This design was run with modified .lib files in place of the original ASAP7 PDK's. Gate delays, capacitances and power were changed (see the excerpt below), so these are not the results of the original ASAP7. The PDK's .lef, .gds and wire RC files are unchanged.

===== src/rtl/mem_stage_pkg.sv =====
// rtl/mem_stage_pkg.sv - shared encodings, FSM state type and defaults for the MEM stage
//
// Contents:
//   DEFAULT_TIMEOUT  default bus-timeout limit (REQ cycles awaiting ack)
//   WSEL_*           write-back select encodings for rf_wsel
//   mem_state_t      bus controller FSM states
//   is_mem_op()      classifies an EX/MEM instruction as a data-bus access

package mem_stage_pkg;

    localparam int DEFAULT_TIMEOUT = 16;

    localparam logic [1:0] WSEL_ALU = 2'b00;
    localparam logic [1:0] WSEL_RAM = 2'b01;
    localparam logic [1:0] WSEL_PC4 = 2'b10;
    localparam logic [1:0] WSEL_EXT = 2'b11;

    typedef enum logic [1:0] {
        ST_IDLE = 2'b00,
        ST_REQ  = 2'b01,
        ST_DONE = 2'b10
    } mem_state_t;

    // A load is recognised by its write-back source, a store by ram_we.
    function automatic logic is_mem_op(input logic ram_we, input logic [1:0] wsel);
        return ram_we | (wsel == WSEL_RAM);
    endfunction

endpackage


===== src/rtl/mem_dbus_ctrl.sv =====
// rtl/mem_dbus_ctrl.sv - data-bus access controller: FSM, timeout, bus registers, read capture
//
// Parameters:
//   TIMEOUT     REQ cycles without ack tolerated before the access is aborted (1..255)
// Ports:
//   clk, rst    clock; asynchronous active-high reset
//   mem_op      current EX/MEM instruction is a load or store
//   op_we       store (1) / load (0)
//   op_addr     byte address, op_wdata store data
//   dbus_*      registered request side and ack/rdata response side of the data bus
//   mem_stall   combinational pipeline freeze while an access is outstanding
//   bus_err     sticky timeout flag
//   rdata       captured load data (0 after a timeout)

module mem_dbus_ctrl
    import mem_stage_pkg::*;
#(
    parameter int TIMEOUT = DEFAULT_TIMEOUT
) (
    input  logic        clk,
    input  logic        rst,
    input  logic        mem_op,
    input  logic        op_we,
    input  logic [31:0] op_addr,
    input  logic [31:0] op_wdata,
    output logic        dbus_req,
    output logic        dbus_we,
    output logic [31:0] dbus_addr,
    output logic [31:0] dbus_wdata,
    input  logic        dbus_ack,
    input  logic [31:0] dbus_rdata,
    output logic        mem_stall,
    output logic        bus_err,
    output logic [31:0] rdata
);

    localparam logic [7:0] TIMEOUT_CNT = TIMEOUT[7:0];

    mem_state_t state_q;
    mem_state_t state_d;
    logic [7:0] cnt_q;
    logic       start_req;
    logic       ack_hit;
    logic       timeout_hit;

    always_ff @(posedge clk or posedge rst) begin
        if (rst) begin
            state_q <= ST_IDLE;
        end else begin
            state_q <= state_d;
        end
    end

    // Ack is checked before the timeout so a late ack on the abort cycle still
    // completes the access normally and leaves bus_err untouched.
    always_comb begin
        state_d     = state_q;
        mem_stall   = 1'b0;
        start_req   = 1'b0;
        ack_hit     = 1'b0;
        timeout_hit = 1'b0;
        case (state_q)
            ST_IDLE: begin
                if (mem_op) begin
                    mem_stall = 1'b1;
                    start_req = 1'b1;
                    state_d   = ST_REQ;
                end
            end
            ST_REQ: begin
                mem_stall = 1'b1;
                if (dbus_ack) begin
                    ack_hit = 1'b1;
                    state_d = ST_DONE;
                end else if (cnt_q == TIMEOUT_CNT) begin
                    timeout_hit = 1'b1;
                    state_d     = ST_DONE;
                end
            end
            ST_DONE: begin
                state_d = ST_IDLE;
            end
            default: begin
                state_d = ST_IDLE;
            end
        endcase
    end

    always_ff @(posedge clk or posedge rst) begin
        if (rst) begin
            dbus_req   <= 1'b0;
            dbus_we    <= 1'b0;
            dbus_addr  <= 32'd0;
            dbus_wdata <= 32'd0;
            cnt_q      <= 8'd0;
            bus_err    <= 1'b0;
            rdata      <= 32'd0;
        end else begin
            if (start_req) begin
                dbus_req   <= 1'b1;
                dbus_we    <= op_we;
                dbus_addr  <= op_addr;
                dbus_wdata <= op_wdata;
                cnt_q      <= 8'd0;
            end else if (ack_hit || timeout_hit) begin
                dbus_req <= 1'b0;
            end else if (state_q == ST_REQ) begin
                cnt_q <= cnt_q + 8'd1;
            end

            // Stores leave the capture register alone; an aborted access
            // returns zero so the write-back value is deterministic.
            if (ack_hit && !dbus_we) begin
                rdata <= dbus_rdata;
            end else if (timeout_hit) begin
                rdata <= 32'd0;
            end

            if (timeout_hit) begin
                bus_err <= 1'b1;
            end
        end
    end

endmodule


===== src/rtl/mem_stage_unit.sv =====
// rtl/mem_stage_unit.sv - miniRV MEM stage: data-bus access, stall, write-back select, MEM/WB registers
//
// Optional feature macro: RUN_TRACE_EN (adds pc / inst_valid trace ports and registers)
// Parameters:
//   TIMEOUT            REQ cycles awaiting ack before abort (1..255)
// Ports:
//   cpu_clk, cpu_rst   clock; asynchronous active-high reset
//   *_MEM_in           instruction fields from the EX/MEM register
//   dbus_*             data bus (registered request, ack/rdata response)
//   mem_stall          freezes upstream pipeline registers
//   bus_err            sticky bus-timeout flag
//   *_WB_in            registered MEM/WB outputs
//   pc_MEM_in/pc_WB_in, inst_valid_MEM_in/inst_valid_WB_in   trace ports (RUN_TRACE_EN only)

module mem_stage_unit
    import mem_stage_pkg::*;
#(
    parameter int TIMEOUT = DEFAULT_TIMEOUT
) (
    input  logic        cpu_clk,
    input  logic        cpu_rst,
`ifdef RUN_TRACE_EN
    input  logic [31:0] pc_MEM_in,
    input  logic        inst_valid_MEM_in,
    output logic [31:0] pc_WB_in,
    output logic        inst_valid_WB_in,
`endif
    input  logic [31:0] ext_MEM_in,
    input  logic [31:0] pc4_MEM_in,
    input  logic [4:0]  wR_MEM_in,
    input  logic        ram_we_MEM_in,
    input  logic [1:0]  rf_wsel_MEM_in,
    input  logic        rf_we_MEM_in,
    input  logic [31:0] rD2_MEM_in,
    input  logic [31:0] ALU_C_MEM_in,
    output logic        dbus_req,
    output logic        dbus_we,
    output logic [31:0] dbus_addr,
    output logic [31:0] dbus_wdata,
    input  logic        dbus_ack,
    input  logic [31:0] dbus_rdata,
    output logic        mem_stall,
    output logic        bus_err,
    output logic [31:0] wd_WB_in,
    output logic [4:0]  wR_WB_in,
    output logic        rf_we_WB_in
);

    logic [31:0] rdata;
    logic [31:0] wd_sel;

    mem_dbus_ctrl #(
        .TIMEOUT(TIMEOUT)
    ) u_dbus_ctrl (
        .clk        (cpu_clk),
        .rst        (cpu_rst),
        .mem_op     (is_mem_op(ram_we_MEM_in, rf_wsel_MEM_in)),
        .op_we      (ram_we_MEM_in),
        .op_addr    (ALU_C_MEM_in),
        .op_wdata   (rD2_MEM_in),
        .dbus_req   (dbus_req),
        .dbus_we    (dbus_we),
        .dbus_addr  (dbus_addr),
        .dbus_wdata (dbus_wdata),
        .dbus_ack   (dbus_ack),
        .dbus_rdata (dbus_rdata),
        .mem_stall  (mem_stall),
        .bus_err    (bus_err),
        .rdata      (rdata)
    );

    // Loads only reach this mux unstalled in DONE, when rdata holds the
    // captured bus response for this instruction.
    always_comb begin
        wd_sel = ALU_C_MEM_in;
        case (rf_wsel_MEM_in)
            WSEL_ALU: wd_sel = ALU_C_MEM_in;
            WSEL_RAM: wd_sel = rdata;
            WSEL_PC4: wd_sel = pc4_MEM_in;
            WSEL_EXT: wd_sel = ext_MEM_in;
            default:  wd_sel = ALU_C_MEM_in;
        endcase
    end

    // A stalled cycle writes a bubble: write enable off, data/dest held.
    always_ff @(posedge cpu_clk or posedge cpu_rst) begin
        if (cpu_rst) begin
            wd_WB_in    <= 32'd0;
            wR_WB_in    <= 5'd0;
            rf_we_WB_in <= 1'b0;
        end else if (mem_stall) begin
            rf_we_WB_in <= 1'b0;
        end else begin
            wd_WB_in    <= wd_sel;
            wR_WB_in    <= wR_MEM_in;
            rf_we_WB_in <= rf_we_MEM_in;
        end
    end

`ifdef RUN_TRACE_EN
    always_ff @(posedge cpu_clk or posedge cpu_rst) begin
        if (cpu_rst) begin
            pc_WB_in         <= 32'd0;
            inst_valid_WB_in <= 1'b0;
        end else if (mem_stall) begin
            inst_valid_WB_in <= 1'b0;
        end else begin
            pc_WB_in         <= pc_MEM_in;
            inst_valid_WB_in <= inst_valid_MEM_in;
        end
    end
`endif

endmodule


===== config.mk =====
export PLATFORM = asap7
export DESIGN_NAME = mem_stage_unit
export DESIGN_NICKNAME = d
export VERILOG_FILES = /design/src/rtl/mem_stage_pkg.sv /design/src/rtl/mem_dbus_ctrl.sv /design/src/rtl/mem_stage_unit.sv
export SDC_FILE = /design/constraint.sdc
export NUM_CORES = 1
export LEC_CHECK = 0
export ABC_CLOCK_PERIOD_IN_PS = 440
export BUFFER_PORTS_ARGS = -buffer_cell BUFx2_ASAP7_75t_R
export CAP_MARGIN = 20
export CORE_ASPECT_RATIO = 1.1
export CORE_MARGIN = 2.5
export CORE_UTILIZATION = 39
export CORNER = TC
export CTS_CLUSTER_SIZE = 28
export DETAILED_ROUTE_END_ITERATION = 6
export RECOVER_POWER = 50
export REMOVE_ABC_BUFFERS = 1
export SLEW_MARGIN = 20
export SYNTH_ARGS = -nofsm -noshare
export SYNTH_HDL_FRONTEND = slang
export SYNTH_HIERARCHICAL = 1
export SYNTH_MINIMUM_KEEP_SIZE = 0
export SYNTH_SLANG_ARGS = --single-unit
export TC_NLDM_LIB_FILES = /design/modified/asap7sc7p5t_AO_RVT_TT_nldm_211120.lib /design/modified/asap7sc7p5t_INVBUF_RVT_TT_nldm_220122.lib /design/modified/asap7sc7p5t_OA_RVT_TT_nldm_211120.lib /design/modified/asap7sc7p5t_SIMPLE_RVT_TT_nldm_211120.lib /design/modified/asap7sc7p5t_SEQ_RVT_TT_nldm_220123.lib

===== constraint.sdc =====
# times in ps, capacitances in fF
create_clock -name cpu_clk -period 440 [get_ports cpu_clk]
set_input_delay 66 -clock cpu_clk [delete_from_list [all_inputs] [get_ports cpu_clk]]
set_output_delay 66 -clock cpu_clk [all_outputs]
set_load 2 [all_outputs]

===== asap7_excerpts/config.mk =====
# From asap7/config.mk (excerpt)
# A value set with ?= is a default, which the design's own settings replace.
export DONT_USE_CELLS          = *x1p*_ASAP7* *xp*_ASAP7*
export DONT_USE_CELLS          += SDF* ICG*
export IO_PLACER_H             ?= M4
export IO_PLACER_V             ?= M5
export MIN_ROUTING_LAYER       ?= M2
export MIN_CLK_ROUTING_LAYER   ?= M4
export MAX_ROUTING_LAYER       ?= M7

===== asap7_excerpts/tech.lef =====
# From asap7/lef/asap7_tech_1x_201209.lef (excerpt)
LAYER M1
  TYPE ROUTING ;
  DIRECTION VERTICAL ;
  PITCH 0.036 ;
  WIDTH 0.018 ;
END M1
LAYER M2
  TYPE ROUTING ;
  DIRECTION HORIZONTAL ;
  WIDTH 0.018 ;
  PITCH 0.045 0.036 ;
END M2
LAYER M3
  TYPE ROUTING ;
  DIRECTION VERTICAL ;
  PITCH 0.036 ;
  WIDTH 0.018 ;
END M3
LAYER M4
  TYPE ROUTING ;
  DIRECTION HORIZONTAL ;
  PITCH 0.048 ;
  WIDTH 0.024 ;
END M4
LAYER M5
  TYPE ROUTING ;
  DIRECTION VERTICAL ;
  PITCH 0.048 ;
  WIDTH 0.024 ;
END M5
LAYER M6
  TYPE ROUTING ;
  DIRECTION HORIZONTAL ;
  PITCH 0.064 ;
  WIDTH 0.032 ;
END M6
LAYER M7
  TYPE ROUTING ;
  DIRECTION VERTICAL ;
  PITCH 0.064 ;
  WIDTH 0.032 ;
  TYPE ROUTING ;
  DIRECTION VERTICAL ;
END M7
# From asap7/lef/asap7sc7p5t_28_R_1x_220121a.lef (excerpt)
SITE asap7sc7p5t
  CLASS CORE ;
  SIZE 0.054 BY 0.270 ;
END asap7sc7p5t

===== asap7_excerpts/setRC.tcl =====
# From asap7/setRC.tcl (excerpt)
# Resistance in kohm and capacitance in fF, per um of wire. Final timing uses extracted values instead.
set_layer_rc -layer M2 -resistance 4.62311E-02 -capacitance 1.84542E-01
set_layer_rc -layer M3 -resistance 3.63251E-02 -capacitance 1.53955E-01
set_layer_rc -layer M4 -resistance 2.03083E-02 -capacitance 1.89434E-01
set_layer_rc -layer M5 -resistance 1.93005E-02 -capacitance 1.71593E-01
set_layer_rc -layer M6 -resistance 1.18619E-02 -capacitance 1.76146E-01
set_layer_rc -layer M7 -resistance 1.25311E-02 -capacitance 1.47030E-01
set_wire_rc -signal -resistance 3.23151E-02 -capacitance 1.73323E-01
set_wire_rc -clock -resistance 5.13971E-02 -capacitance 1.44549E-01

===== asap7_excerpts/modified/cells.lib =====
/* modified .lib: these are not the original PDK's values */
/* Excerpt of the modified library that the flow read. Cells: for some kinds of gate, the type with
   the most instances after synthesis (run 1). Some cells of the worst setup path after synthesis
   (run 1) are included. Some of that path's arcs have their delay table, with only the index points
   near the path's slews and loads. The other tables are samples, cut to their first index points.
   Units and nominal conditions, the same in each file, are given once. Other cells, attributes and
   tables are omitted. */
/* /design/modified/asap7sc7p5t_AO_RVT_TT_nldm_211120.lib (modified) */
library (asap7sc7p5t_AO_RVT_TT_nldm_211120) {
  delay_model : table_lookup;
  capacitive_load_unit (1,ff);
  leakage_power_unit : "1pW";
  time_unit : "1ps";
  voltage_unit : "1V";
  nom_voltage : 0.7;
  lu_table_template (delay_template_7x7_x1) {
    variable_1 : input_net_transition;
    variable_2 : total_output_net_capacitance;
  }
  power_lut_template (power_template_7x7_x1) {
    variable_1 : input_transition_time;
    variable_2 : total_output_net_capacitance;
  }
  cell (AO21x1_ASAP7_75t_R) {
    area : 0.08748;
    leakage_power () {
      value : 78.8665;
    }
    pin (Y) {
      direction : output;
      function : "(A1 * A2) + (B)";
      timing () {
        related_pin : "A2";
        timing_sense : positive_unate;
        timing_type : combinational;
        cell_fall (delay_template_7x7_x1) {
          index_1 ("10, 20, 40");
          index_2 ("0.72, 1.44, 2.88");
          values ( \
            "16.2567, 18.6728, 22.7736", \
            "18.6709, 21.0803, 25.2543", \
            "22.6209, 25.1338, 29.453" \
          );
        }
      }
      internal_power () {
        related_pin : "B";
        when : "(!A1 * !A2)";
        rise_power (power_template_7x7_x1) {
          index_1 ("5, 10, 20");
          index_2 ("0.72, 1.44, 2.88");
          values ( \
            "0.0656968, 0.0683319, 0.0704893", \
            "0.0629928, 0.065479, 0.0677157", \
            "0.0603434, 0.0624388, 0.0652613" \
          );
        }
      }
    }
    pin (A1) {
      direction : input;
      capacitance : 0.528224;
    }
    pin (A2) {
      direction : input;
      capacitance : 0.541519;
    }
    pin (B) {
      direction : input;
      capacitance : 0.5422;
    }
  }
}
/* /design/modified/asap7sc7p5t_INVBUF_RVT_TT_nldm_220122.lib (modified) */
library (asap7sc7p5t_INVBUF_RVT_TT_nldm_211120) {
  lu_table_template (delay_template_7x7_x1) {
    variable_1 : input_net_transition;
    variable_2 : total_output_net_capacitance;
  }
  cell (BUFx12f_ASAP7_75t_R) {
    area : 0.26244;
    pin (Y) {
      direction : output;
      function : "A";
      timing () {
        related_pin : "A";
        timing_sense : positive_unate;
        timing_type : combinational;
        cell_fall (delay_template_7x7_x1) {
          index_1 ("5, 10");
          index_2 ("5.76, 11.52");
          values ( \
            "9.91439, 11.3543", \
            "11.0541, 12.4979" \
          );
        }
      }
    }
    pin (A) {
      direction : input;
      capacitance : 1.92116;
    }
  }
  cell (BUFx2_ASAP7_75t_R) {
    area : 0.0729;
    leakage_power () {
      value : 72.3058;
    }
    pin (Y) {
      direction : output;
      function : "A";
      timing () {
        related_pin : "A";
        timing_sense : positive_unate;
        timing_type : combinational;
        cell_fall (delay_template_7x7_x1) {
          index_1 ("5, 10");
          index_2 ("2.88, 5.76, 11.52, 23.04");
          values ( \
            "13.1258, 16.3361, 22.2398, 33.7292", \
            "14.1671, 17.3777, 23.2817, 34.7921" \
          );
        }
      }
    }
    pin (A) {
      direction : input;
      capacitance : 0.438109;
    }
  }
  cell (BUFx3_ASAP7_75t_R) {
    area : 0.08748;
    pin (Y) {
      direction : output;
      function : "A";
      timing () {
        related_pin : "A";
        timing_sense : positive_unate;
        timing_type : combinational;
        cell_fall (delay_template_7x7_x1) {
          index_1 ("5, 10");
          index_2 ("2.88, 5.76");
          values ( \
            "11.5087, 13.8015", \
            "12.5455, 14.8374" \
          );
        }
      }
    }
    pin (A) {
      direction : input;
      capacitance : 0.516264;
    }
  }
  cell (INVx1_ASAP7_75t_R) {
    area : 0.04374;
    leakage_power () {
      value : 31.7185;
    }
    pin (Y) {
      direction : output;
      function : "!A";
      timing () {
        related_pin : "A";
        timing_sense : negative_unate;
        timing_type : combinational;
        cell_fall (delay_template_7x7_x1) {
          index_1 ("5, 10, 20");
          index_2 ("0.72, 1.44");
          values ( \
            "5.82502, 8.14433", \
            "7.48163, 9.85481", \
            "9.80292, 12.9731" \
          );
        }
      }
    }
    pin (A) {
      direction : input;
      capacitance : 0.700519;
    }
  }
}
/* /design/modified/asap7sc7p5t_OA_RVT_TT_nldm_211120.lib (modified) */
library (asap7sc7p5t_OA_RVT_TT_nldm_211120) {
  lu_table_template (delay_template_7x7_x1) {
    variable_1 : input_net_transition;
    variable_2 : total_output_net_capacitance;
  }
  power_lut_template (power_template_7x7_x1) {
    variable_1 : input_transition_time;
    variable_2 : total_output_net_capacitance;
  }
  cell (OA21x2_ASAP7_75t_R) {
    area : 0.10206;
    leakage_power () {
      value : 179.6;
    }
    pin (Y) {
      direction : output;
      function : "(A1 * B) + (A2 * B)";
      internal_power () {
        related_pin : "B";
        when : "(!A1 * A2)";
        rise_power (power_template_7x7_x1) {
          index_1 ("5, 10");
          index_2 ("1.44, 2.88, 5.76");
          values ( \
            "0.104696, 0.109755, 0.114888", \
            "0.102464, 0.10737, 0.112635" \
          );
        }
      }
    }
    pin (A1) {
      direction : input;
      capacitance : 0.521403;
    }
    pin (A2) {
      direction : input;
      capacitance : 0.549798;
    }
    pin (B) {
      direction : input;
      capacitance : 0.538295;
    }
  }
  cell (OA31x2_ASAP7_75t_R) {
    area : 0.2187;
    pin (Y) {
      direction : output;
      function : "(A1 * B1) + (A2 * B1) + (A3 * B1)";
      timing () {
        related_pin : "A3";
        timing_sense : positive_unate;
        timing_type : combinational;
        cell_fall (delay_template_7x7_x1) {
          index_1 ("5, 10, 20");
          index_2 ("1.44, 2.88");
          values ( \
            "13.5124, 15.5283", \
            "14.2075, 16.2299", \
            "15.8293, 17.8423" \
          );
        }
      }
    }
    pin (A1) {
      direction : input;
      capacitance : 0.828851;
    }
    pin (A2) {
      direction : input;
      capacitance : 0.833138;
    }
    pin (A3) {
      direction : input;
      capacitance : 0.999822;
    }
    pin (B1) {
      direction : input;
      capacitance : 0.471692;
    }
  }
}
/* /design/modified/asap7sc7p5t_SIMPLE_RVT_TT_nldm_211120.lib (modified) */
library (asap7sc7p5t_SIMPLE_RVT_TT_nldm_211120) {
  lu_table_template (delay_template_7x7_x1) {
    variable_1 : input_net_transition;
    variable_2 : total_output_net_capacitance;
  }
  cell (AND2x2_ASAP7_75t_R) {
    area : 0.08748;
    leakage_power () {
      value : 109.344;
    }
    pin (Y) {
      direction : output;
      function : "(A * B)";
      timing () {
        related_pin : "A";
        timing_sense : positive_unate;
        timing_type : combinational;
        cell_rise (delay_template_7x7_x1) {
          index_1 ("5, 10");
          index_2 ("1.44, 2.88, 5.76");
          values ( \
            "17.4632, 20.6834, 26.2782", \
            "18.5518, 21.7623, 27.3786" \
          );
        }
      }
    }
    pin (A) {
      direction : input;
      capacitance : 0.44466;
    }
    pin (B) {
      direction : input;
      capacitance : 0.484216;
    }
  }
  cell (NAND2x1_ASAP7_75t_R) {
    area : 0.08748;
    leakage_power () {
      value : 72.9884;
    }
    pin (Y) {
      direction : output;
      function : "(!A) + (!B)";
      timing () {
        related_pin : "A";
        timing_sense : negative_unate;
        timing_type : combinational;
        cell_rise (delay_template_7x7_x1) {
          index_1 ("5, 10, 20");
          index_2 ("0.72, 1.44");
          values ( \
            "7.1602, 9.2055", \
            "8.34382, 10.4563", \
            "10.868, 12.9406" \
          );
        }
      }
    }
    pin (A) {
      direction : input;
      capacitance : 0.81195;
    }
    pin (B) {
      direction : input;
      capacitance : 0.812071;
    }
  }
  cell (NOR2x1_ASAP7_75t_R) {
    area : 0.08748;
    leakage_power () {
      value : 68.1121;
    }
    pin (Y) {
      direction : output;
      function : "(!A * !B)";
      timing () {
        related_pin : "A";
        timing_sense : negative_unate;
        timing_type : combinational;
        cell_rise (delay_template_7x7_x1) {
          index_1 ("5, 10");
          index_2 ("0.72, 1.44, 2.88");
          values ( \
            "5.22283, 6.80169, 9.91205", \
            "6.06898, 7.66029, 10.7868" \
          );
        }
      }
    }
    pin (A) {
      direction : input;
      capacitance : 1.0314;
    }
    pin (B) {
      direction : input;
      capacitance : 1.0477;
    }
  }
  cell (OR2x6_ASAP7_75t_R) {
    area : 0.17496;
    pin (Y) {
      direction : output;
      function : "(A) + (B)";
      timing () {
        related_pin : "A";
        timing_sense : positive_unate;
        timing_type : combinational;
        cell_fall (delay_template_7x7_x1) {
          index_1 ("5, 10");
          index_2 ("2.88, 5.76");
          values ( \
            "15.3375, 17.0709", \
            "16.2946, 18.0643" \
          );
        }
      }
    }
    pin (A) {
      direction : input;
      capacitance : 0.874414;
    }
    pin (B) {
      direction : input;
      capacitance : 0.862511;
    }
  }
  cell (OR4x1_ASAP7_75t_R) {
    area : 0.10206;
    leakage_power () {
      value : 78.1677;
    }
    pin (Y) {
      direction : output;
      function : "(A) + (B) + (C) + (D)";
    }
    pin (A) {
      direction : input;
      capacitance : 0.51271;
    }
    pin (B) {
      direction : input;
      capacitance : 0.474595;
    }
    pin (C) {
      direction : input;
      capacitance : 0.471088;
    }
    pin (D) {
      direction : input;
      capacitance : 0.48782;
    }
  }
  cell (TIEHIx1_ASAP7_75t_R) {
    area : 0.04374;
    leakage_power () {
      value : 0.605015;
    }
    pin (H) {
      direction : output;
      function : "1";
    }
  }
  cell (XNOR2x2_ASAP7_75t_R) {
    area : 0.16038;
    leakage_power () {
      value : 184.499;
    }
    pin (Y) {
      direction : output;
      function : "(A * B) + (!A * !B)";
      timing () {
        related_pin : "A";
        timing_sense : positive_unate;
        timing_type : combinational;
        when : "B";
        cell_rise (delay_template_7x7_x1) {
          index_1 ("5, 10");
          index_2 ("1.44, 2.88");
          values ( \
            "17.6518, 20.6308", \
            "18.5825, 21.5612" \
          );
        }
      }
    }
    pin (A) {
      direction : input;
      capacitance : 1.18664;
    }
    pin (B) {
      direction : input;
      capacitance : 1.14722;
    }
  }
}
/* /design/modified/asap7sc7p5t_SEQ_RVT_TT_nldm_220123.lib (modified) */
library (asap7sc7p5t_SEQ_RVT_TT_nldm_220123) {
  lu_table_template (delay_template_7x7) {
    variable_1 : input_net_transition;
    variable_2 : total_output_net_capacitance;
  }
  power_lut_template (passive_power_template_7x1) {
    variable_1 : input_transition_time;
  }
  cell (DFFASRHQNx1_ASAP7_75t_R) {
    area : 0.37908;
    leakage_power () {
      value : 320.296;
    }
    pin (QN) {
      direction : output;
      function : "IQN";
      timing () {
        related_pin : "CLK";
        timing_sense : non_unate;
        timing_type : rising_edge;
        cell_rise (delay_template_7x7) {
          index_1 ("5, 10, 20");
          index_2 ("0.72, 1.44");
          values ( \
            "28.7202, 31.6247", \
            "29.686, 32.5895", \
            "31.565, 34.4782" \
          );
        }
      }
    }
    pin (CLK) {
      direction : input;
      capacitance : 0.536963;
      internal_power () {
        when : "(!D * !RESETN * !SETN * !QN)";
        rise_power (passive_power_template_7x1) {
          index_1 ("5, 10");
          values ( \
            "0.165549, 0.163747" \
          );
        }
      }
    }
    pin (D) {
      direction : input;
      capacitance : 0.651548;
    }
    pin (RESETN) {
      direction : input;
      capacitance : 0.858156;
    }
    pin (SETN) {
      direction : input;
      capacitance : 1.25216;
    }
    ff (IQN,IQNN) {
      clear : "!SETN";
      clocked_on : "CLK";
      next_state : "!D";
      preset : "!RESETN";
    }
  }
}

(results with the modified .lib)
# == Yosys cells after proc, flatten, opt, wreduce, memory -nomap -nowiden ==
# Cells that the tools add are included.
# word_totals
ff_bits,147
output_inout_bits,106
# op_classes
addsub,1
eq_ne,8
mux,21
bitwise,1
n_reduce_logical,10
# op_table
op,count
32-bit case mux with 4 select lines,1
32-bit two-way mux,2
8-bit two-way mux,3
1-bit two-way mux,10
8-bit by 1-bit adder with 8-bit output (second input constant),1
8-bit by 5-bit == test with 1-bit output (second input constant),1
2-bit two-way mux,3
2-bit nonzero test,3
2-bit by 1-bit == test with 1-bit output (second input constant),2
2-bit == test (second input constant),2
2-bit logical NOT,2
2-bit by 1-bit inequality test with 1-bit output (second input constant),2
2-bit case mux with 2 select lines,1
2-bit AND reduction,2
3-bit by 2-bit inequality test with 1-bit output (second input constant),1
1-bit case mux with 2 select lines,1
1-bit logical AND,1
1-bit logical NOT,1
1-bit logical OR,1
1-bit bitwise OR,1

# == Logic depth before layout (Yosys ltp) ==
# Gate-level depths: netlist (run 1).
# depth
depth_word,7
ltp_mapped,14
mapped_depth_nobuf,6

# == Hierarchy ==
# Netlist (run 1), hierarchy kept.
# modules_own_cells
module,instances,cells_per_inst,area_per_inst_um2
mem_dbus_ctrl,1,484,73.002
mem_stage_unit,1,351,48.129

# == Worst setup path before layout (run 1) ==
# Ideal clock, no wire load.
# synth_path
kind,input-to-reg
startpoint,input rf_wsel_MEM_in[1]
endpoint,register wd_WB_in[0]
arrival_time_ps,258.0
t_required_ps,436.2
setup_slack_ps,178.2
cell_stages,14
path_buffers,8
cell_sequence,INVx1 > BUFx3 > BUFx2 > AO21x1 > BUFx2 > BUFx2 > OA21x2 > BUFx6f > OR2x6 > BUFx12f > BUFx12f > OA31x2 > OA211x2 > BUFx6f
# synth_via
elab_chain_cells,4
elab_cells_between_ends,8
cone_classes,eq/ne (3); mux (3); bitwise (1); reduce/logical (1)
# synth_lines
item,line_no,source
from (decl),mem_stage_unit.sv:32,"input logic [1:0] rf_wsel_MEM_in,"
2-bit by 1-bit == test with 1-bit output,mem_stage_pkg.sv:26,return ram_we | (wsel == WSEL_RAM);
1-bit bitwise OR,mem_stage_pkg.sv:26,
1-bit two-way mux,mem_dbus_ctrl.sv:64,if (mem_op) begin
1-bit case mux with 2 select lines,mem_dbus_ctrl.sv:62,case (state_q)
named net mem_stall,mem_stage_unit.sv:42,"output logic mem_stall,"
to (signal assigned),mem_stage_unit.sv:94,wd_WB_in <= wd_sel;
to (decl),mem_stage_unit.sv:44,"output logic [31:0] wd_WB_in,"
# The timed path passes the listed nets, and every way through them passes these cells.
# A chain may end at the register's enable or synchronous reset.

# == Cells and area after synthesis (run 1), for the excerpt's cell types ==
# synth_cells_by_type
cell_type,count,area_um2
DFFASRHQNx1,147,55.725
INVx1,145,6.342
AO21x1,106,9.273
OA21x2,66,6.736
BUFx2,50,3.645
AND2x2,41,3.587
OR4x1,34,3.470
NAND2x1,34,2.974
NOR2x1,33,2.887
OA31x2,32,6.998
BUFx3,7,0.612
BUFx12f,4,1.050
TIEHIx1,2,0.087
OR2x6,1,0.175
XNOR2x2,1,0.160
other types (18),132,17.409
total,835,121.131

# == Cell delays on the worst setup path before layout (run 1) ==
# Ideal clock, no wire load.
# synth_path_start
kind,input-to-reg
input_arrival_ps,66.0
# synth_path_arcs
cell_type,arc,edges,input_transition_ps,load_fF,cell_delay_ps,t_out_ps
INVx1,A -> Y,rise -> fall,0.0,0.95,4.9,70.9
BUFx3,A -> Y,fall -> fall,7.2,4.79,13.5,84.4
BUFx2,A -> Y,fall -> fall,9.4,8.00,19.5,103.9
AO21x1,A2 -> Y,fall -> fall,18.9,0.44,17.5,121.4
BUFx2,A -> Y,fall -> fall,6.5,2.97,13.5,134.9
BUFx2,A -> Y,fall -> fall,8.9,5.23,16.6,151.5
OA21x2,A2 -> Y,fall -> fall,13.4,2.99,17.0,168.5
BUFx6f,A -> Y,fall -> fall,9.4,4.99,11.7,180.2
OR2x6,A -> Y,fall -> fall,6.3,1.92,15.0,195.2
BUFx12f,A -> Y,fall -> fall,6.2,7.76,10.7,205.9
BUFx12f,A -> Y,fall -> fall,6.0,9.98,11.2,217.1
OA31x2,A3 -> Y,fall -> fall,6.9,0.36,12.3,229.3
OA211x2,B -> Y,fall -> fall,5.5,0.99,19.4,248.7
BUFx6f,A -> Y,fall -> fall,8.0,0.65,9.3,258.0
# synth_capture
arrival_time_ps,258.0
t_required_ps,436.2
setup_slack_ps,178.2

(results with the modified .lib)
==> impl_table.tex, run 1 <==
\begin{tabular}{lr}
\hline
Metric & Value \\
\hline
\multicolumn{2}{l}{\textbf{Outcome}} \\
\quad Violations in the final reports & max-slew violations \\
\quad Run status & finished, violations left \\
\multicolumn{2}{l}{\textbf{Final layout}} \\
\quad Fraction of final layout cells sized beyond drive strength 1 & 0.442 \\
\quad Area of all placed cells without fillers & 146 um\^{}2 \\
\quad Count of filler cells inserted in the layout & 1630 \\
\quad Area added between synthesis and finish & 20.7\% \\
\quad Final layout net count & 1356 \\
\quad Layout Cells excl Fill & 1331 \\
\quad Antenna diodes & 0 \\
\multicolumn{2}{l}{\textbf{Clock tree}} \\
\quad CTS sink count & 147 \\
\quad TritonCTS clock tree & built \\
\quad Total of hold buffers inserted after clock tree synthesis & 0 \\
\quad Maximum level of the CTS H-tree & 4 \\
\quad Worst skew pair latency & 47 ps \\
\quad Max clock buf depth & 2 \\
\quad Total clock buffers created by CTS & 17 \\
\quad Quantity of gates resized following cts & 0 \\
\quad Clock transition at the registers of the reported paths & 10 ps \\
\quad Root buffer cell & BUFx4 \\
\quad Setup repair bufs after CTS & 0 \\
\multicolumn{2}{l}{\textbf{STA}} \\
\quad Count of final hold-check violations & 0 \\
\quad Transition at the pin with the smallest max-transition slack & 410 ps \\
\quad Final Slew Violations & 88 \\
\quad Final WS setup & 126 ps \\
\quad Final clock period utilization by the worst path & 0.714 \\
\quad Setup repair after global routing missed its margin & false \\
\quad Setup clock skew after layout & 3.75 ps \\
\quad Relative max-transition margin & -0.280 \\
\quad Final period demand of the worst path & 314 ps \\
\quad Final count of negative-setup-slack endpoints & 0 \\
\quad Worst hold slack & 30.7 ps \\
\quad Top achievable clock speed & 3180 MHz \\
\multicolumn{2}{l}{\textbf{Power}} \\
\quad Worst IR Drop VDD & 2.92 mV \\
\quad Power per cell area & 11600 nW/um\^{}2 \\
\quad Overall power after layout & 1.69 mW \\
\quad Leakage dissipation & 78.9 nW \\
\multicolumn{2}{l}{\textbf{Detailed routing}} \\
\quad Final Routed Wirelength & 3530 um \\
\quad Overall via count from detail\_route & 8855 \\
\quad Per-cell routed wire length & 2.65 um \\
\quad Antenna Nets Post-Route & 0 \\
\quad DRC Markers & 0 \\
\quad Router iterations before antenna repair & 4 \\
\quad Number of DRC markers after the initial detailed-route iteration & 133 \\
\quad Post-DR vias/cell & 6.65 \\
\multicolumn{2}{l}{\textbf{Critical path}} \\
\quad Arr. time, crit path & 371 ps \\
\quad R2R cell count & 5 \\
\quad Setup crit start kind & primary input \\
\quad Start-to-end type of the worst setup path & primary input to async pin \\
\quad Worst Path Max Fanout & 80 \\
\quad Category of the worst setup path capture point & async pin \\
\quad CP required & 496 ps \\
\multicolumn{2}{l}{\textbf{Synthesis}} \\
\quad Synth Instances & 835 \\
\quad Top area cells in the synthesized netlist & DFFASRHQNx1 (46\%), AO21x1 (7.7\%), OA31x2 (5.8\%) \\
\quad Post-Synthesis Mean Instance Area & 0.145 um\^{}2 \\
\quad Share of Yosys cell area claimed by the top area cell type & 0.460 \\
\quad Number of distinct library cell variants in the gate-level netlist after synthesis & 33 \\
\quad Count of synthesis-stage warnings from yosys & 33 \\
\quad Combined area of all synthesized cells & 121 um\^{}2 \\
\quad Async set or reset register ratio after synthesis & 1.00 \\
\quad Cell with the most instances after synthesis & DFFASRHQNx1 \\
\quad Commonest cells post-synth & DFFASRHQNx1 (147), INVx1 (145), AO21x1 (106) \\
\quad Largest area contributor in the netlist & DFFASRHQNx1 \\
\quad Yosys reg bits & 147 \\
\quad Top flip-flop cell by instance count after synthesis & DFFASRHQNx1 \\
\quad Proportion of synthesized chip area in sequential cells & 0.460 \\
\multicolumn{2}{l}{\textbf{Global route}} \\
\quad Remaining global-route overflow & 0 \\
\quad Via count of the first global-routing pass & 8176 \\
\quad First-pass GRT wire length & 5120 um \\
\quad Pin count of the biggest net entering global routing & 81 \\
\quad Overall track demand over capacity in global routing & 0.0813 \\
\multicolumn{2}{l}{\textbf{Floorplan}} \\
\quad Standard cell core area & 303 um\^{}2 \\
\quad Die X & 21.8 um \\
\quad Area enclosed by the die boundary & 512 um\^{}2 \\
\quad Die height & 23.5 um \\
\quad Standard-cell row count & 67 \\
\quad Number of primary I/O pins & 278 \\
\quad Effective utilization at floorplan & 0.400 \\
\multicolumn{2}{l}{\textbf{Placed design}} \\
\quad Final weighted congestion of routability-driven global placement & 0.550 \\
\quad Post-Place Cells & 1299 \\
\quad HPWL after detailed placement & 2550 um \\
\quad Cell area reported after detailed placement & 141 um\^{}2 \\
\quad Place WS & 123 ps \\
\quad Total of buffers placed on input and output ports & 277 \\
\multicolumn{2}{l}{\textbf{Worst hold path}} \\
\quad Class of the worst hold path & register to register \\
\quad Depth of the worst hold-timing path & 1 \\
\multicolumn{2}{l}{\textbf{Run}} \\
\quad Number of max-capacitance violations reported & 0 \\
\hline
\end{tabular}
[report_power, final]
group          total (mW)  internal, mW  switching [mW]  leakage, nW
clock               0.335         0.156           0.180         3.92
combinational       0.834         0.341           0.493         45.4
sequential          0.521         0.420           0.101         29.6
[sequential cells by signal, summed over array words and instances (netlist names)]
register and flops:
u_dbus_ctrl/rdata 32, wR_WB_in 5, u_dbus_ctrl/dbus_addr 32, u_dbus_ctrl/dbus_req 1, u_dbus_ctrl/dbus_we 1, u_dbus_ctrl/bus_err 1, u_dbus_ctrl/dbus_wdata 32, u_dbus_ctrl/state_q 2
rf_we_WB_in 1, wd_WB_in 32, u_dbus_ctrl/cnt_q 8
[path summary, 6_finish.rpt]
path	startpoint	end	slack, ps
setup / recovery	cpu_rst	u_dbus_ctrl/dbus_addr[2]$_DFFE_PP0P_	126
hold / removal	u_dbus_ctrl/dbus_req$_DFFE_PP0P_	u_dbus_ctrl/dbus_req$_DFFE_PP0P_	31
setup reg to reg	u_dbus_ctrl/state_q[0]$_DFFE_PP0P_	wd_WB_in[4]$_DFFE_PP0N_	151
hold reg to reg	u_dbus_ctrl/dbus_req$_DFFE_PP0P_	u_dbus_ctrl/dbus_req$_DFFE_PP0P_	31
max in group cpu_clk	u_dbus_ctrl/state_q[0]$_DFFE_PP0P_	wd_WB_in[4]$_DFFE_PP0N_	151
min in group asynchronous	cpu_rst	u_dbus_ctrl/dbus_wdata[5]$_DFFE_PP0P_	109
[worst max-delay path, cell delays in order]
cell and delay [ps]:
BUFx2 10, INVx1 119, BUFx2 87
[final cells by class]
class                           count  area (um^2)  area share
Clock buffer                       21         4.10      0.0280
Multi-Input combinational cell    438         47.6       0.325
Timing Repair Buffer              287         21.1       0.144
Clock inverter                     11        0.948     0.00648
Tie cell                          147         6.43      0.0440
Tap cell                          134         3.91      0.0267
Inverter                          146         6.42      0.0439
Sequential cell                   147         55.7       0.381
[per-layer routing]
metal / GRT usage / wire length (um) / up-vias
M7: 0 / 0 / -
M6: 0 / 0 / 0
M5: 0.0483 / 325 / 0
M4: 0.0524 / 495 / 163
M3: 0.140 / 1470 / 585
M2: 0.164 / 1240 / 4820
M1: - / - / 3287
[through the flow]
stage | util | TNS (ps)
global route | 0.483 | 0
detailed placement | 0.467 | 0
global placement | 0.467 | 0
finish | 0.483 | 0
CTS | 0.484 | 0
floorplan | - | -14444
[cells in the final DEF (no fill, tap or decap), types with 32 or more instances in the layout]
master       Yosys  routed
BUFx2           50     278
DFFASRHQNx1    147     147
TIEHIx1          2     147
INVx1          145     144
AO21x1         106     105
OA21x2          66      66
AND2x2          41      41
NAND2x1         34      34
OR4x1           34      34
OA211x2         34      34
NOR2x1          33      33
OA31x2          32      32
[logic make-up (layout without fill, tap and decap cells)]
kind of cell    Yosys count  after routing  share of synthesized area
buf+inv                 248            465                      0.145
xor+xnor                  2              2                    0.00265
compound gates          278            278                      0.269
simple gates            158            158                      0.123
other cells               2            147                   0.000722
flops                   147            147                      0.460
Power figures use the tool's default switching activity.
==> run 2, diff against run 1 <==
- ABC_AREA: not set -> 1
- ABC_CLOCK_PERIOD_IN_PS: 440 -> 275
- PLACE_DENSITY: not set -> 0.66
- clock period: 440 -> 275 ps (I/O delays scaled with it)
(results with the modified .lib)
==> impl_table.tex, run 2 <==
\begin{tabular}{lr}
\hline
Metric & Value \\
\hline
\multicolumn{2}{l}{\textbf{Outcome}} \\
\quad Run status & complete, no violations \\
\multicolumn{2}{l}{\textbf{Detailed routing}} \\
\quad Final Routed Wirelength & 3340 um (-5.3\%) \\
\quad Per-cell routed wire length & 2.23 um (-16\%) \\
\quad Overall via count from detail\_route & 9051 (+2.2\%) \\
\quad Router iterations before antenna repair & 4 (unchanged) \\
\quad Number of DRC markers after the initial detailed-route iteration & 178 (+34\%) \\
\quad DRC Markers & 0 (unchanged) \\
\quad Antenna Nets Post-Route & 0 (unchanged) \\
\quad Post-DR vias/cell & 6.03 (-9.4\%) \\
\multicolumn{2}{l}{\textbf{Synthesis}} \\
\quad Count of synthesis-stage warnings from yosys & 33 (unchanged) \\
\quad Proportion of synthesized chip area in sequential cells & 0.452 (-0.00832) \\
\quad Async set or reset register ratio after synthesis & 1.00 (unchanged) \\
\quad Post-Synthesis Mean Instance Area & 0.130 um\^{}2 (-10\%) \\
\quad Top area cells in the synthesized netlist & DFFASRHQNx1 (45\%), OAI21x1 (13\%), INVx1 (8.7\%) \\
\quad Synth Instances & 947 (+13\%) \\
\quad Top flip-flop cell by instance count after synthesis & DFFASRHQNx1 \\
\quad Largest area contributor in the netlist & DFFASRHQNx1 \\
\quad Yosys reg bits & 147 (unchanged) \\
\quad Combined area of all synthesized cells & 123 um\^{}2 (+1.8\%) \\
\quad Number of distinct library cell variants in the gate-level netlist after synthesis & 25 (-24\%) \\
\quad Share of Yosys cell area claimed by the top area cell type & 0.452 (-0.00832) \\
\quad Cell with the most instances after synthesis & INVx1 \\
\quad Commonest cells post-synth & INVx1 (245), DFFASRHQNx1 (147), OAI21x1 (137) \\
\multicolumn{2}{l}{\textbf{Clock tree}} \\
\quad Maximum level of the CTS H-tree & 4 (unchanged) \\
\quad Clock transition at the registers of the reported paths & 13 ps (+4 ps) \\
\quad Setup repair bufs after CTS & 0 (unchanged) \\
\quad TritonCTS clock tree & built \\
\quad Quantity of gates resized following cts & 0 (unchanged) \\
\quad Worst skew pair latency & 47 ps (about the same) \\
\quad Root buffer cell & BUFx4 \\
\quad CTS sink count & 147 (unchanged) \\
\quad Total clock buffers created by CTS & 17 (unchanged) \\
\quad Max clock buf depth & 2 (unchanged) \\
\quad Total of hold buffers inserted after clock tree synthesis & 0 (unchanged) \\
\multicolumn{2}{l}{\textbf{Global route}} \\
\quad Via count of the first global-routing pass & 8583 (+5.0\%) \\
\quad First-pass GRT wire length & 4920 um (-4.0\%) \\
\quad Remaining global-route overflow & 0 (unchanged) \\
\quad Overall track demand over capacity in global routing & 0.0769 (-0.00448) \\
\quad Pin count of the biggest net entering global routing & 45 (-44\%) \\
\multicolumn{2}{l}{\textbf{Critical path}} \\
\quad Cell at the slowest stage of the critical path & DFFASRHQNx1 \\
\quad Number of buffers and inverters on the critical path & 2 (-1) \\
\quad CP required & 234 ps (-263 ps) \\
\quad Ordered list of cells on the worst path & INVx1 > NOR2x1 > AO21x2 > BUFx2 \\
\quad Worst Path Max Fanout & 8 (-90\%) \\
\quad Start-to-end type of the worst setup path & register to primary output \\
\quad Top Family by Delay on Critical Path & flip-flops \\
\quad Arr. time, crit path & 168 ps (-202 ps) \\
\quad Largest incremental delay on the critical path & 39 ps (-80 ps) \\
\quad R2R cell count & 5 (unchanged) \\
\quad WP depth & 4 (+1) \\
\quad Category of the worst setup path capture point & primary output \\
\quad Setup crit start kind & register \\
\multicolumn{2}{l}{\textbf{STA}} \\
\quad Final Slew Violations & 0 (-100\%) \\
\quad Final count of negative-setup-slack endpoints & 0 (unchanged) \\
\quad Final period demand of the worst path & 210 ps \\
\quad Transition at the pin with the smallest max-transition slack & 304 ps (-106 ps) \\
\quad Top achievable clock speed & 4770 MHz \\
\quad Count of final hold-check violations & 0 (unchanged) \\
\quad Setup clock skew after layout & 3.91 ps (+0.164 ps) \\
\quad Final clock period utilization by the worst path & 0.762 \\
\quad Final WS setup & 65.4 ps (-60.6 ps) \\
\quad Relative max-transition margin & 0.0513 (+0.331) \\
\quad Setup repair after global routing missed its margin & false \\
\multicolumn{2}{l}{\textbf{Floorplan}} \\
\quad Effective utilization at floorplan & 0.398 (-0.00247) \\
\quad Die X & 22.0 um (+0.71\%) \\
\quad Area enclosed by the die boundary & 519 um\^{}2 (+1.4\%) \\
\quad Die height & 23.7 um (+0.72\%) \\
\quad Standard cell core area & 310 um\^{}2 (+2.5\%) \\
\quad Number of primary I/O pins & 278 (unchanged) \\
\quad Standard-cell row count & 68 (+1.5\%) \\
\multicolumn{2}{l}{\textbf{Final layout}} \\
\quad Count of filler cells inserted in the layout & 1750 (+7.4\%) \\
\quad Final layout net count & 1525 (+12\%) \\
\quad Area added between synthesis and finish & 25.2\% \\
\quad Antenna diodes & 0 (unchanged) \\
\quad Fraction of final layout cells sized beyond drive strength 1 & 0.253 (-0.189) \\
\quad Commonest cells after routing, fill and taps aside & BUFx2 (286), INVx1 (244), DFFASRHQNx1 (147), TIEHIx1 (147), OAI21x1 (137) \\
\quad Most common cell after layout, fill and taps aside & BUFx2 \\
\multicolumn{2}{l}{\textbf{Placed design}} \\
\quad HPWL after detailed placement & 2630 um (+2.9\%) \\
\quad Place WS & 69.6 ps (-53.2 ps) \\
\quad Total of buffers placed on input and output ports & 277 (unchanged) \\
\quad Final weighted congestion of routability-driven global placement & 0.571 (+3.7\%) \\
\multicolumn{2}{l}{\textbf{Power}} \\
\quad Power per cell area & 17200 nW/um\^{}2 (+49\%) \\
\quad Worst IR Drop VDD & 4.24 mV (+45\%) \\
\quad Leakage dissipation & 81.0 nW (+2.6\%) \\
\quad Overall power after layout & 2.66 mW (+57\%) \\
\multicolumn{2}{l}{\textbf{Worst hold path}} \\
\quad Class of the worst hold path & primary input to register \\
\quad Depth of the worst hold-timing path & 2 (+1) \\
\multicolumn{2}{l}{\textbf{Run}} \\
\quad Number of max-capacitance violations reported & 0 (unchanged) \\
\hline
\end{tabular}
[run 2: per-layer routing]
metal / track usage / wire length [um] / vias up
M4: 0.0407 / 372 / 210
M6: 0 / 0 / 6
M7: 0 / 0 / -
M1: - / - / 3511
M5: 0.0553 / 408 / 8
M3: 0.140 / 1420 / 561
M2: 0.146 / 1140 / 4755
[run 2: final timing paths]
| check | start | end | slack (ps) |
|---|---|---|---|
| max in group asynchronous | cpu_rst | u_dbus_ctrl/dbus_wdata[22]$_DFFE_PP0P_ | 76 |
| setup / recovery | u_dbus_ctrl/state_q[1]$_DFFE_PP0P_ | mem_stall | 65 |
| hold / removal | rD2_MEM_in[13] | u_dbus_ctrl/dbus_wdata[13]$_DFFE_PP0P_ | 11 |
| min in group asynchronous | cpu_rst | wd_WB_in[20]$_DFFE_PP0N_ | 40 |
| setup reg to reg | u_dbus_ctrl/state_q[1]$_DFFE_PP0P_ | u_dbus_ctrl/rdata[18]$_DFFE_PP0P_ | 84 |
| hold reg to reg | u_dbus_ctrl/bus_err$_DFFE_PP0P_ | u_dbus_ctrl/bus_err$_DFFE_PP0P_ | 30 |
[run 2: logic make-up (layout without fill, tap and decap cells)]
family | count (synthesis) | count (layout) | share of synthesized area
simple gates | 281 | 281 | 0.224
compound gates | 217 | 217 | 0.188
other cells | 2 | 147 | 0.000709
flops | 147 | 147 | 0.452
buf+inv | 300 | 574 | 0.136
[run 2: power by group]
group / internal (mW) / total, mW / switching (mW)
Clock: 0.232 / 0.513 / 0.281
Sequential: 0.641 / 0.837 / 0.196
Combinational: 0.426 / 1.31 / 0.881
Total: 1.30 / 2.66 / 1.36
[run 2: cell type report]
type | instances | area, um^2 | area share
flip-flops and latches | 147 | 55.7 | 0.361
multi-input cells | 498 | 50.8 | 0.329
repair buffers | 294 | 21.8 | 0.141
inverters | 248 | 11.0 | 0.0711
tie cells | 147 | 6.43 | 0.0416
well taps | 136 | 3.97 | 0.0257
clock buffers | 20 | 3.81 | 0.0246
clock inverters | 12 | 1.01 | 0.00651
[run 2: through the flow]
| stage | hold slack [ps] | area (um^2) | TNS (ps) | std cells | util |
|---|---|---|---|---|---|
| 6_report | 11.0 | 154 | 0 | 1502 | 0.498 |
| 3_3_place_gp | 30.1 | 150 | 0 | 1470 | 0.484 |
| 4_1_cts | 9.31 | 155 | 0 | 1502 | 0.499 |
| 5_1_grt | 7.09 | 154 | 0 | 1502 | 0.498 |
| 2_1_floorplan | 28.9 | 124 | -31160 | 1040 | - |
| 3_5_place_dp | 30.7 | 150 | 0 | 1470 | 0.484 |
[run 2: worst reg2reg max path, stage delays in order (launching register included)]
cell	delay (ps)
DFFASRHQNx1	38
INVx1	18
OR3x1	30
OAI22x1	35
BUFx3	36
OAI21x1	28
==> run 3, diff against run 2 <==
- ABC_CLOCK_PERIOD_IN_PS: 275 -> 180
- clock period: 275 -> 180 ps (I/O delays scaled with it)
(results with the modified .lib)
==> impl_table.tex, run 3 (synthesized netlist as in run 2, its figures left out) <==
\begin{tabular}{lr}
\hline
Metric & Value \\
\hline
\multicolumn{2}{l}{\textbf{Outcome}} \\
\quad Run status & complete, no violations \\
\multicolumn{2}{l}{\textbf{Critical path}} \\
\quad R2R cell count & 6 (+1) \\
\quad Category of the worst setup path capture point & primary output \\
\quad Setup crit start kind & register \\
\quad Worst Path Max Fanout & 3 (-5) \\
\quad Reg2Reg Setup Slack & 20 ps (-64 ps) \\
\quad Startpoint of the worst register-to-register path & u\_dbus\_ctrl/state\_q[1]\$\_DFFE\_PP0P\_ \\
\quad Reg2Reg Capture Point & u\_dbus\_ctrl/state\_q[0]\$\_DFFE\_PP0P\_ \\
\quad CP required & 153 ps (-81 ps) \\
\quad Start-to-end type of the worst setup path & register to primary output \\
\quad Arr. time, crit path & 141 ps (-28 ps) \\
\multicolumn{2}{l}{\textbf{Global route}} \\
\quad Via count of the first global-routing pass & 9157 (+6.7\%) \\
\quad Pin count of the biggest net entering global routing & 39 (-13\%) \\
\quad Overall track demand over capacity in global routing & 0.0803 (+0.00346) \\
\quad Remaining global-route overflow & 0 (unchanged) \\
\quad First-pass GRT wire length & 5180 um (+5.2\%) \\
\multicolumn{2}{l}{\textbf{STA}} \\
\quad Count of final hold-check violations & 0 (unchanged) \\
\quad Top achievable clock speed & 5960 MHz \\
\quad Final period demand of the worst path & 168 ps \\
\quad Final WS setup & 12.3 ps (-53.0 ps) \\
\quad Final count of negative-setup-slack endpoints & 0 (unchanged) \\
\quad Setup clock skew after layout & 4.48 ps (+0.564 ps) \\
\quad Setup repair after global routing missed its margin & false \\
\quad Transition at the pin with the smallest max-transition slack & 196 ps (-108 ps) \\
\quad Final Slew Violations & 0 (unchanged) \\
\quad Final clock period utilization by the worst path & 0.931 \\
\quad Relative max-transition margin & 0.387 (+0.336) \\
\multicolumn{2}{l}{\textbf{Detailed routing}} \\
\quad Final Routed Wirelength & 3440 um (+2.8\%) \\
\quad Per-cell routed wire length & 2.12 um (-4.9\%) \\
\quad Overall via count from detail\_route & 9522 (+5.2\%) \\
\quad DRC Markers & 0 (unchanged) \\
\quad Post-DR vias/cell & 5.86 (-2.7\%) \\
\quad Antenna Nets Post-Route & 0 (unchanged) \\
\quad Router iterations before antenna repair & 4 (unchanged) \\
\quad Number of DRC markers after the initial detailed-route iteration & 115 (-35\%) \\
\multicolumn{2}{l}{\textbf{Final layout}} \\
\quad Final layout net count & 1648 (+8.1\%) \\
\quad Final Core Density & 0.527 (+0.0296) \\
\quad Total area of sequential cells & 55.7 um\^{}2 (unchanged) \\
\quad Area occupied by multi-input gates & 50.8 um\^{}2 (unchanged) \\
\quad Most common cell after layout, fill and taps aside & BUFx2 \\
\quad Area added between synthesis and finish & 32.6\% \\
\quad Count of filler cells inserted in the layout & 1690 (-3.4\%) \\
\quad Fraction of final layout cells sized beyond drive strength 1 & 0.314 (+0.0613) \\
\quad Antenna diodes & 0 (unchanged) \\
\quad Commonest cells after routing, fill and taps aside & BUFx2 (394), INVx1 (244), DFFASRHQNx1 (147), TIEHIx1 (147), OAI21x1 (137) \\
\multicolumn{2}{l}{\textbf{Power}} \\
\quad Seq pwr share & 0.311 (-0.004) \\
\quad Leakage dissipation & 86.0 nW (+6.2\%) \\
\quad Power per cell area & 25200 nW/um\^{}2 (+46\%) \\
\quad Share of total power in the clock network & 0.187 (-0.006) \\
\quad Sw Ratio & 0.510 (-0.000750) \\
\quad Worst IR Drop VDD & 7.12 mV (+68\%) \\
\quad Switching power & 2.10 mW (+55\%) \\
\quad Cell-internal power & 2.02 mW (+55\%) \\
\quad Comb pwr share & 0.502 (+0.010) \\
\multicolumn{2}{l}{\textbf{Clock tree}} \\
\quad Maximum level of the CTS H-tree & 4 (unchanged) \\
\quad CTS sink count & 147 (unchanged) \\
\quad Max clock buf depth & 2 (unchanged) \\
\quad Clock transition at the registers of the reported paths & 14 ps (about the same) \\
\quad Root buffer cell & BUFx4 \\
\quad Total clock buffers created by CTS & 17 (unchanged) \\
\quad Worst skew pair latency & 48 ps (about the same) \\
\quad TritonCTS clock tree & built \\
\multicolumn{2}{l}{\textbf{Floorplan}} \\
\quad Die X & 22.0 um (unchanged) \\
\quad Number of primary I/O pins & 278 (unchanged) \\
\quad Effective utilization at floorplan & 0.398 (unchanged) \\
\quad Area enclosed by the die boundary & 519 um\^{}2 (unchanged) \\
\quad Die height & 23.7 um (unchanged) \\
\quad Standard cell core area & 310 um\^{}2 (unchanged) \\
\quad Standard-cell row count & 68 (unchanged) \\
\multicolumn{2}{l}{\textbf{Placed design}} \\
\quad HPWL after detailed placement & 2730 um (+3.8\%) \\
\quad Place WS & 18.7 ps (-50.9 ps) \\
\quad Total of buffers placed on input and output ports & 277 (unchanged) \\
\quad Final weighted congestion of routability-driven global placement & 0.574 (+0.49\%) \\
\multicolumn{2}{l}{\textbf{Worst hold path}} \\
\quad Class of the worst hold path & primary input to register \\
\quad Endpoint of the worst hold path & wd\_WB\_in[29]\$\_DFFE\_PP0N\_ \\
\quad Depth of the worst hold-timing path & 5 (+3) \\
\quad Hold Path Origin & pc4\_MEM\_in[29] \\
\multicolumn{2}{l}{\textbf{Run}} \\
\quad Number of max-capacitance violations reported & 0 (unchanged) \\
\hline
\end{tabular}
## run 3: how the worst max path moves through the flow
stage	from	end	slack (ps)	depth (start not counted)
after floorplan	rf_wsel_MEM_in[1]	u_dbus_ctrl/state_q[0]$_DFFE_PP0P_	-352	5
after global placement	rf_wsel_MEM_in[1]	wd_WB_in[13]$_DFFE_PP0N_	20	8
after detailed placement	rf_wsel_MEM_in[1]	wd_WB_in[13]$_DFFE_PP0N_	19	8
after CTS	u_dbus_ctrl/state_q[1]$_DFFE_PP0P_	mem_stall	0.3	4
after global routing	u_dbus_ctrl/state_q[1]$_DFFE_PP0P_	mem_stall	5	4
final	u_dbus_ctrl/state_q[1]$_DFFE_PP0P_	mem_stall	12	4
## run 3: power by group through the flow
stage | logic (mW) | registers (mW) | clock network, mW
after detailed placement | 2.07 | 1.29 | 0
after floorplan | 1.23 | 1.21 | 0
final | 2.07 | 1.28 | 0.772
after CTS | 2.12 | 1.29 | 0.786
after global placement | 2.04 | 1.29 | 0
after global routing | 2.23 | 1.31 | 0.814
## run 3: critical path, cell delays in order, from the launching register on
cell and delay [ps]:
DFFASRHQNx1 36, INVx2 13, NOR2x1 8, AO21x2 22, BUFx2 14
## run 3: layout make-up
type	instances	share of cell area
flip-flops and latches	147	0.341
multi-input cells	498	0.310
repair buffers	417	0.190
inverters	248	0.0671
tie cells	147	0.0393
well taps	136	0.0242
clock buffers	18	0.0218
clock inverters	13	0.00642
## run 3: per-layer routing
layer	up-vias	global-route usage	wire, um
M1	3756	-	-
M2	5043	0.153	1170
M3	517	0.156	1570
M4	202	0.0382	342
M5	2	0.0489	352
M6	2	0	0
M7	-	0	0
## run 3: through the flow
| step | power (mW) | hold WS (ps) | instances | cell area, um^2 | TNS [ps] |
|---|---|---|---|---|---|
| floorplan | 2.44 | 28.9 | 1040 | 124 | -49755 |
| global placement | 3.34 | 30.5 | 1487 | 152 | 0 |
| detailed placement | 3.36 | 30.4 | 1487 | 152 | 0 |
| CTS | 4.19 | 1.19 | 1623 | 164 | 0 |
| global route | 4.35 | 0.624 | 1624 | 164 | 0 |
| finish | 4.12 | 2.85 | 1624 | 164 | 0 |
## run 3: repair_timing
| item | in CTS | in global routing |
|---|---|---|
| endpoints found under the setup margin | 1 | 1 |
| resized for setup | 1 | 0 |
| hold buffers | 104 | 0 |
| setup buffers | 1 | 1 |
| endpoints found under the hold margin | 111 | 0 |
